--- src/rtl/imem_loader.sv ---
// imem_loader: shares the instruction memory port between CPU fetch and a byte-serial program loader.
// Latency: combinational fetch pass-through when idle; a load takes 5 cycles/word plus 1 (start to done).
// Backpressure: byte_ready is high only while collecting bytes; the CPU is held with NOPs during a load.
// Optional checksum of the loaded words is built when IMEM_LOADER_CHKSUM_EN is defined.
module imem_loader #(
  parameter int ADDR_W = 10
) (
  input  logic              clk,
  input  logic              rst_n,
  input  logic              load_start,
  input  logic [ADDR_W:0]   load_len,
  input  logic [7:0]        byte_in,
  input  logic              byte_valid,
  output logic              byte_ready,
  input  logic [ADDR_W-1:0] cpu_addr,
  output logic [31:0]       cpu_inst,
  output logic              cpu_hold,
  output logic [ADDR_W-1:0] mem_addr,
  output logic [31:0]       mem_wdata,
  output logic              mem_we,
  input  logic [31:0]       mem_rdata,
  output logic              busy,
  output logic              done,
  output logic [31:0]       chksum
);

  localparam logic [ADDR_W:0] MAX_LEN  = {1'b1, {ADDR_W{1'b0}}};
  localparam logic [ADDR_W:0] ONE_WORD = {{ADDR_W{1'b0}}, 1'b1};
  localparam logic [31:0]     NOP_INST = 32'h0000_0013;

  typedef enum logic [1:0] {IDLE, RECV, WRITE, DONE} state_t;

  state_t          state;
  logic [ADDR_W:0] len_q;
  logic [ADDR_W:0] wcnt;      // words written; low bits are the write pointer
  logic [1:0]      bcnt;
  logic [23:0]     asm_q;     // first three bytes of the word being assembled

  logic [ADDR_W:0] len_clamped;
  logic            start_acc;
  logic            byte_hs;

  assign len_clamped = (load_len > MAX_LEN) ? MAX_LEN : load_len;
  assign start_acc   = (state == IDLE) && load_start;
  assign byte_hs     = byte_valid && byte_ready;

  // While loading, the memory port belongs to the loader and the CPU sees NOPs.
  assign mem_addr = busy ? wcnt[ADDR_W-1:0] : cpu_addr;
  assign cpu_inst = busy ? NOP_INST : mem_rdata;

  // Load sequencing FSM with registered control outputs.
  always_ff @(posedge clk or negedge rst_n) begin
    if (!rst_n) begin
      state      <= IDLE;
      len_q      <= '0;
      wcnt       <= '0;
      bcnt       <= '0;
      asm_q      <= '0;
      mem_wdata  <= '0;
      mem_we     <= 1'b0;
      byte_ready <= 1'b0;
      busy       <= 1'b0;
      cpu_hold   <= 1'b0;
      done       <= 1'b0;
    end else begin
      case (state)
        IDLE: begin
          if (load_start) begin
            len_q    <= len_clamped;
            wcnt     <= '0;
            bcnt     <= '0;
            asm_q    <= '0;
            busy     <= 1'b1;
            cpu_hold <= 1'b1;
            if (len_clamped == '0) begin
              state <= DONE;
              done  <= 1'b1;
            end else begin
              state      <= RECV;
              byte_ready <= 1'b1;
            end
          end
        end
        RECV: begin
          if (byte_hs) begin
            case (bcnt)
              2'd0: asm_q[7:0]   <= byte_in;
              2'd1: asm_q[15:8]  <= byte_in;
              2'd2: asm_q[23:16] <= byte_in;
              default: begin
                mem_wdata  <= {byte_in, asm_q};
                mem_we     <= 1'b1;
                byte_ready <= 1'b0;
                state      <= WRITE;
              end
            endcase
            bcnt <= bcnt + 2'd1;
          end
        end
        WRITE: begin
          mem_we <= 1'b0;
          wcnt   <= wcnt + ONE_WORD;
          if (wcnt + ONE_WORD == len_q) begin
            state <= DONE;
            done  <= 1'b1;
          end else begin
            state      <= RECV;
            byte_ready <= 1'b1;
          end
        end
        default: begin
          done     <= 1'b0;
          busy     <= 1'b0;
          cpu_hold <= 1'b0;
          state    <= IDLE;
        end
      endcase
    end
  end

`ifdef IMEM_LOADER_CHKSUM_EN
  logic [31:0] sum_q;

  // Running sum of words written in the current load; held after completion.
  always_ff @(posedge clk or negedge rst_n) begin
    if (!rst_n) begin
      sum_q <= '0;
    end else if (start_acc) begin
      sum_q <= '0;
    end else if (state == WRITE) begin
      sum_q <= sum_q + mem_wdata;
    end
  end

  assign chksum = sum_q;
`else
  assign chksum = 32'h0;
`endif

endmodule
--- config.mk ---
export PLATFORM = asap7
export DESIGN_NAME = imem_loader
export DESIGN_NICKNAME = d
export VERILOG_FILES = /design/src/rtl/imem_loader.sv
export SDC_FILE = /design/constraint.sdc
export NUM_CORES = 1
export LEC_CHECK = 0
export BUFFER_PORTS_ARGS = -buffer_cell BUFx2_ASAP7_75t_R
export CAP_MARGIN = 10
export CORE_MARGIN = 1
export CORE_UTILIZATION = 45
export CORNER = WC
export DETAILED_ROUTE_END_ITERATION = 12
export PLACE_DENSITY = 0.72
export RECOVER_POWER = 25
export SETUP_SLACK_MARGIN = 50.0
export SLEW_MARGIN = 30
export SYNTH_ARGS = -nofsm -noshare
export SYNTH_HDL_FRONTEND = slang
export SYNTH_SLANG_ARGS = --single-unit
export TNS_END_PERCENT = 5
--- constraint.sdc ---
# times in ps, capacitances in fF
create_clock -name clk -period 490 [get_ports clk]
set_input_delay 98 -clock clk [delete_from_list [all_inputs] [get_ports clk]]
set_output_delay 98 -clock clk [all_outputs]
set_load 1 [all_outputs]
==> results of run 1 <==
worst reg2reg max path, stage delays in order (launching register included):
cell	delay, ps
DFFASRHQNx1	111
OR4x1	90
OR2x2	50
XNOR2x2	41
OR4x2	71
OR5x2	97
NAND2x1	23
layout by cell type, fill, tap and decap left out, types with 30 or more instances in the layout:
cell and instances:
DFFASRHQNx1 86, BUFx2 147, TIEHIx1 86, TIELOx1 32, INVx1 58, AND3x1 30
OA21x2 37, NAND2x1 40, AO21x1 52
kinds of logic after synthesis:
logic type / share of synthesized area, %
AND/OR/NAND/NOR: 22.22
buffers and inverters: 11.36
AO/OA/AOI/OAI: 16.68
flip-flops: 47.28
XOR/XNOR: 2.326
other: 0.1269
state kept, by name, indices dropped and copies added (netlist names):
signal / flops
bcnt: 2
mem_wdata: 32
done: 1
byte_ready: 1
state: 2
wcnt: 11
asm_q: 24
mem_we: 1
busy: 1
len_q: 11
cell type report:
type | count | area [sq um] | area share [%]
Sequential cell | 86 | 32.60 | 36.05
Multi-Input combinational cell | 296 | 29.96 | 33.13
Timing Repair Buffer | 185 | 15.34 | 16.96
Tie cell | 118 | 5.161 | 5.707
Inverter | 60 | 2.697 | 2.982
Tap cell | 90 | 2.624 | 2.902
Clock buffer | 11 | 1.298 | 1.435
Clock inverter | 5 | 0.6853 | 0.7577
Timing Repair inverter | 1 | 0.07290 | 0.08061
stage by stage:
stage	power [mW]	cells
global placement	0.6837	825
finish	0.8307	852
floorplan	0.5962	629
detailed placement	0.6883	825
CTS	0.8043	844
global route	0.8623	852
cell usage after synthesis (5+ instances only):
cell type    instances
OR4x1                8
XNOR2x2              5
BUFx2               66
NAND2x1             40
NOR2x1              26
OR2x2                9
AND3x1              31
XOR2x2               5
AO21x1              52
AND2x2              42
OR3x1                6
AO32x1              12
DFFASRHQNx1         86
INVx1               59
OAI21x1              6
OA21x2              37
where the power goes:
group / total, mW / switching [mW] / internal [mW]
combinational: 0.438 / 0.200 / 0.237
clock: 0.102 / 0.0592 / 0.0429
sequential: 0.291 / 0.0419 / 0.249
total: 0.831 / 0.301 / 0.528
final timing paths:
path                         startpoint            to  depth (start not counted)
max reg2reg                     wcnt[3]          done                          6
min                        load_len[10]     len_q[10]                          2
min in group asynchronous         rst_n     len_q[10]                          1
min reg2reg                    wcnt[10]      wcnt[10]                          1
max                             wcnt[3]          done                          6
max in group asynchronous         rst_n  mem_wdata[5]                          2
per-layer routing:
metal	part of all wire, %	wire length [um]	GRT usage, %
M7	0	0	0
M6	0	0	0
M5	7.6	119	3.849
M4	9.6	150	3.050
M3	49	762	18.08
M2	34	531	18.44
timing repair:
action / 4_1_cts / 5_1_grt
gates cloned: 0 / 4
gates resized for setup: 39 / 48
setup endpoints to repair: 45 / 68
pin swaps: 21 / 18
setup buffers: 3 / 4
==> flow_summary.json, run 1 <==
{
  "numCtsBuffers": 9,
  "synth_top_area_cell": "DFFASRHQNx1",
  "cts_sinks": 86,
  "final_area_sq_um": 90.44,
  "vias": 5356,
  "routed_wirelength_mm": 1.563,
  "drc": 0,
  "placed_area_sq_um": 84.43,
  "max_stage_delay_ps": 111,
  "crit_path_end_kind": "register",
  "holdWs_ps": 30.79,
  "antenna_cells": 0,
  "synth_area_leaders": "DFFASRHQNx1 47%, BUFx2 7.0%, AO21x1 6.6%",
  "die_area_sq_um": 206.7,
  "grt_pass1_wl_mm": 2.403,
  "crit_arrival_ps": 578,
  "grt_remaining_overflow": 0,
  "cts_tree": "built",
  "cts_hold_buf": 0,
  "slew_headroom_pct": 2.313,
  "fp.dieW_um": 14.38,
  "ioPinCount": 176,
  "grt_usage_pct": 8.848,
  "violations": "negative setup slack",
  "ys_types": 31,
  "nFillCells": 825,
  "drt_pre_antenna_iters": 3,
  "fmax_ghz": 1.958,
  "pre_cts_ws_ps": -22.25,
  "syn_inst": 513,
  "final_core_util_pct": 60.46,
  "status": "finished with violations",
  "crit_path_start_kind": "register",
  "drive_gt1_share_pct": 41.34,
  "initial_core_util_pct": 46.09,
  "vias_per_cell": 6.286,
  "fin_skew_ps": 7.521,
  "drt_iter0_markers": 102,
  "powerDensity_nw_per_um2": 9185,
  "critical_path.slowest_cell": "DFFASRHQNx1",
  "wl_per_cell_um": 1.835,
  "path_cells": "OR4x1 -> OR2x2 -> XNOR2x2 -> OR4x2 -> OR5x2 -> NAND2x1",
  "setup_viol_count_final": 3,
  "reg2reg_slack_ps": -21,
  "cpLargestDelayFamily": "simple AND/OR/NAND/NOR gates",
  "ys_warn_count": 1,
  "timing.final.crit_share_pct": 104.2,
  "cts.path.max_buffers": 2,
  "dpl.hpwl_mm": 1.184,
  "gp_congestion": 0.6163,
  "yosysTopAreaCellShare_pct": 47.28,
  "setup_tns_ps": -41.83,
  "synthArstFlopShare_pct": 100.0,
  "io_buffers": 143,
  "syn_avg_cell_area_sq_um": 0.1344,
  "clockRootBuffer": "BUFx4",
  "synth_area_sq_um": 68.95,
  "drtAntennaViolNets": 0,
  "grt_pass1_vias": 5030,
  "insertion_delay_ps": 95,
  "layout-area-overhead-vs-synth_pct": 31.17,
  "fin_ws_ps": -20.64,
  "ir_drop_uv": 3287,
  "hold_path.class": "in -> reg",
  "ys_seq_elements": 86,
  "worst_slew_pin_slew_ps": 312.6,
  "critPathKind": "reg -> reg",
  "ctsHtreeMaxLevel": 3,
  "num_rows": 45,
  "crit_buf_inv": 0,
  "ys_seq_area_share_pct": 47.28,
  "period_needed_ps": 510.6,
  "cp_max_fo": 7,
  "drv_cap": 0,
  "path_clk_slew_ps": 42,
  "grt_max_degree": 52,
  "final_nets": 822,
  "die_h_um": 14.38,
  "synth_ff_type": "DFFASRHQNx1",
  "hold_violations": 0,
  "rsz0062_at_grt": "yes",
  "cp.required_ps": 557,
  "cellLeakagePower_nw": 983.5,
  "design.core.area_sq_um": 149.6,
  "slew_viol_final": 0
}
Power figures use the tool's default switching activity.
==> run 2, diff against run 1 <==
- CAP_MARGIN: 10 -> 20
- RECOVER_POWER: 25 -> unset
- SETUP_SLACK_MARGIN: 50.0 -> 20.0
==> run 2 against run 1 <==
  * Sequential cell count did not move
  * Largest cell class unchanged
  * Clock power barely moved
  * The flow still finishes with violations (negative setup slack)
  * Sequential share of layout area rose by 1.3 points
  * Clock skew barely moved
  * Hold slack got worse by 4.0 ps
  * Combinational power fell by 8.4%
==> flow_summary.json, run 2 (same netlist as run 1, synthesis figures left out) <==
{
  "status": "finished with violations",
  "violations": "negative setup slack",
  "grt_max_degree": 52,
  "antenna_cells": 0,
  "grt_pass1_vias": 5020,
  "routed_wirelength_mm": 1.504,
  "drc": 0,
  "ctsHtreeMaxLevel": 3,
  "die_area_sq_um": 206.7,
  "crit_path_end_kind": "register",
  "rsz0062_at_grt": "yes",
  "timing.final.crit_share_pct": 103.9,
  "drv_cap": 0,
  "num_rows": 45,
  "layout_commonest_cell": "BUFx2",
  "switching_share_pct": 36.50,
  "cts_hold_buf": 0,
  "hold_violations": 0,
  "drtAntennaViolNets": 0,
  "clockRootBuffer": "BUFx4",
  "vias_per_cell": 6.280,
  "crit_arrival_ps": 576,
  "path_clk_slew_ps": 42,
  "p_int_uw": 502.6,
  "setup_tns_ps": -36.77,
  "fin_skew_ps": 7.517,
  "wl_per_cell_um": 1.782,
  "grt_pass1_wl_mm": 2.393,
  "holdWs_ps": 26.83,
  "period_needed_ps": 508.9,
  "p_clk_share_pct": 12.9,
  "layout-area-overhead-vs-synth_pct": 26.52,
  "setup_viol_count_final": 3,
  "slew_headroom_pct": 46.72,
  "drt_pre_antenna_iters": 4,
  "initial_core_util_pct": 46.09,
  "finalPower_uw": 793.0,
  "ioPinCount": 176,
  "dpl.hpwl_mm": 1.184,
  "cts.path.max_buffers": 2,
  "cts_sinks": 86,
  "fp.dieW_um": 14.38,
  "drt_iter0_markers": 89,
  "cp.required_ps": 557,
  "crit_path_start_kind": "register",
  "hold_path.class": "in -> async",
  "cellLeakagePower_nw": 878.9,
  "pwr-share-comb_pct": 50.6,
  "die_h_um": 14.38,
  "grt_remaining_overflow": 0,
  "fmax_ghz": 1.965,
  "grt_usage_pct": 8.807,
  "numCtsBuffers": 9,
  "reg_top3": "mem_wdata (32), asm_q (24)",
  "ir_drop_uv": 3334,
  "gp_congestion": 0.6163,
  "fin_ws_ps": -18.89,
  "cts_tree": "built",
  "place_inst": 825,
  "final_core_util_pct": 58.31,
  "pwr-share-seq_pct": 36.6,
  "critPathKind": "reg -> reg",
  "design.core.area_sq_um": 149.6,
  "slew_viol_final": 0,
  "final_area_sq_um": 87.23,
  "largest_reg_flops": 32,
  "cp_max_fo": 7,
  "final_nets": 814,
  "placed_area_sq_um": 84.43,
  "powerDensity_nw_per_um2": 9090,
  "pre_cts_ws_ps": -22.25,
  "io_buffers": 143,
  "worst_slew_pin_slew_ps": 170.5,
  "insertion_delay_ps": 95,
  "regMostFlops": "mem_wdata",
  "drive_gt1_share_pct": 40.05,
  "layout_common_cells": "165 x BUFx2, 86 x DFFASRHQNx1, 86 x TIEHIx1",
  "vias": 5300,
  "switching_power_uw": 289.5,
  "finalNonFillerCells": 844
}
run 2: changes by cell type in the layout (fill, tap and decap cells not counted), sizes merged:
cell	delta
BUF	-7
INV	-1
run 2: final cells by class:
cell class / count / area [sq um]
tie cells: 118 / 5.161
clock buffers: 11 / 1.298
fillers: 825 / 62.36
inverters: 60 / 2.639
repair buffers: 178 / 13.38
clock inverters: 5 / 0.6853
flip-flops and latches: 86 / 32.60
well taps: 90 / 2.624
multi-input cells: 296 / 28.84
run 2: final timing paths:
| check | start | to | slack [ps] | cells past startpoint |
|---|---|---|---|---|
| max | wcnt[3] | done | -19 | 6 |
| min | rst_n | len_q[10] | 27 | 1 |
| max reg2reg | wcnt[3] | done | -19 | 6 |
| min reg2reg | wcnt[10] | wcnt[10] | 88 | 1 |
| max in group asynchronous | rst_n | mem_wdata[5] | 308 | 2 |
| min in group clk | byte_in[5] | mem_wdata[29] | 31 | 2 |
run 2: power by group through the flow:
stage          Sequential [mW]  Clock (mW)  Combinational (mW)
2_1_floorplan            0.293           0               0.303
3_5_place_dp             0.294           0               0.394
5_1_grt                  0.294       0.108               0.423
4_1_cts                  0.290       0.103               0.402
3_3_place_gp             0.294           0               0.390
6_report                 0.290       0.102               0.401
run 2: critical path, cell delays in order, from the launching register on:
cell,delay (ps)
DFFASRHQNx1,111
OR4x1,90
OR3x1,63
AND3x1,29
OR4x2,68
OR5x2,97
NAND2x1,23
run 2: per-layer routing:
metal | global-route usage [%] | up-vias | wire (um)
M1 | - | 1990 | -
M2 | 18.37 | 2788 | 506
M3 | 17.89 | 371 | 734
M4 | 3.013 | 151 | 147
M5 | 3.987 | 0 | 115
M6 | 0 | 0 | 0
M7 | 0 | - | 0
run 2: timing repair:
action,in CTS,in global routing
setup buffers,3,0
pin swaps,13,6
gates resized for setup,16,0
endpoints found under the hold margin,0,0
setup endpoints to repair,13,17
gates cloned,0,0
==> run 3, diff against run 2 <==
- CELL_PAD_IN_SITES_DETAIL_PLACEMENT: unset -> 0
- CELL_PAD_IN_SITES_GLOBAL_PLACEMENT: unset -> 2
- CORE_UTILIZATION: 45 -> 33
- PLACE_DENSITY: 0.72 -> 0.8
- clock period: 490 -> 535 ps (I/O delays scaled with it)
==> run 3 against run 2 <==
  * The run now ends clean
  * Final cell count is 0.71% higher
  * Critical endpoint unchanged
  * Die area is 31% higher
  * Register-to-register slack better by 30 ps
  * Largest power group unchanged
==> flow_summary.json, run 3 (same netlist as run 1, synthesis figures left out) <==
{
  "setup_viol_count_final": 0,
  "die_area_sq_um": 270.7,
  "drtAntennaViolNets": 0,
  "cts_hold_buf": 0,
  "holdWs_ps": 38.77,
  "hold_violations": 0,
  "r2r_start": "wcnt[4]",
  "hold_depth": 2,
  "num_rows": 53,
  "drv_cap": 0,
  "drt_iter0_markers": 120,
  "drive_gt1_share_pct": 39.38,
  "whs_endpoint": "len_q[10]",
  "cts_sinks": 86,
  "max_stage_delay_ps": 112,
  "layout_common_cells": "164 x BUFx2, 86 x DFFASRHQNx1, 86 x TIEHIx1",
  "route.m3.wl_um": 747,
  "slew_headroom_pct": 36.71,
  "final_area_sq_um": 86.36,
  "reg2reg_slack_ps": 11,
  "layout_commonest_cell": "BUFx2",
  "reg_top3": "mem_wdata (32), asm_q (24)",
  "rr_endpoint": "done",
  "drc": 0,
  "powerDensity_nw_per_um2": 8321,
  "final_core_util_pct": 41.86,
  "place_inst": 832,
  "cp_max_fo": 4,
  "drt_pre_antenna_iters": 4,
  "antenna_cells": 0,
  "gp_congestion": 0.5308,
  "period_needed_ps": 524.1,
  "cp.required_ps": 602,
  "ctsHtreeMaxLevel": 3,
  "crit_path_start_kind": "register",
  "initial_core_util_pct": 33.42,
  "crit_buf_inv": 0,
  "routed_wirelength_mm": 1.550,
  "cts.path.max_buffers": 2,
  "worstRegToRegCells": 6,
  "hp-start": "load_len[10]",
  "pre_cts_ws_ps": 15.67,
  "die_h_um": 16.45,
  "slew_viol_final": 0,
  "finalPower_uw": 718.6,
  "wl_per_cell_um": 1.824,
  "layout-area-overhead-vs-synth_pct": 25.25,
  "nFillCells": 1082,
  "dpl.hpwl_mm": 1.251,
  "finalNonFillerCells": 850,
  "regMostFlops": "mem_wdata",
  "largest_reg_flops": 32,
  "worst_slew_pin_slew_ps": 202.5,
  "route.m4.wl_um": 130,
  "cpLargestDelayFamily": "simple AND/OR/NAND/NOR gates",
  "fmax_ghz": 1.908,
  "final_nets": 804,
  "critPathKind": "reg -> reg",
  "grt_remaining_overflow": 0,
  "m2Wirelength_um": 535,
  "grt_pass1_wl_mm": 2.407,
  "grt_max_degree": 53,
  "numCtsBuffers": 9,
  "timing.final.crit_share_pct": 97.96,
  "crit_path_end_kind": "register",
  "design.core.area_sq_um": 206.3,
  "ioPinCount": 176,
  "critical_path.slowest_cell": "DFFASRHQNx1",
  "io_buffers": 143,
  "cellLeakagePower_nw": 844.1,
  "cts_tree": "built",
  "vias_per_cell": 6.074,
  "grt_pass1_vias": 5018,
  "placed_area_sq_um": 84.29,
  "setup_tns_ps": 0,
  "rsz0062_at_grt": "yes",
  "clockRootBuffer": "BUFx4",
  "hold_path.class": "in -> reg",
  "ir_drop_uv": 2973,
  "vias": 5163,
  "path_clk_slew_ps": 42,
  "fin_ws_ps": 10.91,
  "grt_usage_pct": 6.998,
  "path_cells": "OR5x1 -> OR3x1 -> XNOR2x2 -> OR4x1 -> OR5x2 -> NAND2x1",
  "crit_arrival_ps": 591,
  "insertion_delay_ps": 97,
  "fp.dieW_um": 16.45,
  "fin_skew_ps": 7.028,
  "status": "finished clean"
}
-- run 3: cell types whose count changed in the layout (fill, tap and decap cells not counted), moves of 2 or more --
cell / delta
BUFx6f: +2
INVx4: +2
AND2x2: +7
AND2x4: -7
BUFx3: -8
-- run 3: worst max path at each step --
stage / slack (ps) / cells past startpoint / endpoint / startpoint
after global routing: 0.2 / 6 / done / wcnt[4]
final: 11 / 6 / done / wcnt[4]
after floorplan: -14 / 8 / byte_ready / wcnt[4]
after CTS: 10 / 4 / mem_addr[2] / busy
after detailed placement: 16 / 6 / done / wcnt[4]
after global placement: 20 / 6 / done / wcnt[4]
-- run 3: layout make-up --
class / instances / area (sq um) / area share (%)
inverter: 60 / 2.654 / 3.073
multi-input combinational: 296 / 28.43 / 32.92
timing repair buffer: 168 / 12.51 / 14.49
clock inverter: 5 / 0.7144 / 0.8273
tie: 118 / 5.161 / 5.977
tap: 106 / 3.091 / 3.579
sequential: 86 / 32.60 / 37.75
clock buffer: 11 / 1.196 / 1.384
-- run 3: layer usage --
metal  GRT usage, %  share of wire [%]
M2            14.00                 35
M3            14.15                 48
M4            3.237                8.4
M5            3.052                8.8
M6                0                  0
M7                0                  0
-- run 3: power by group --
group          total, mW  switching [mW]  internal, mW
registers          0.266          0.0379         0.228
clock network     0.0899          0.0538        0.0360
logic              0.363           0.173         0.189
-- run 3: timing repair --
item | in CTS | in global routing
setup buffers | 0 | 2
resized for setup | 1 | 0
gates cloned | 0 | 0
setup endpoints to repair | 12 | 10
pin swaps | 0 | 0
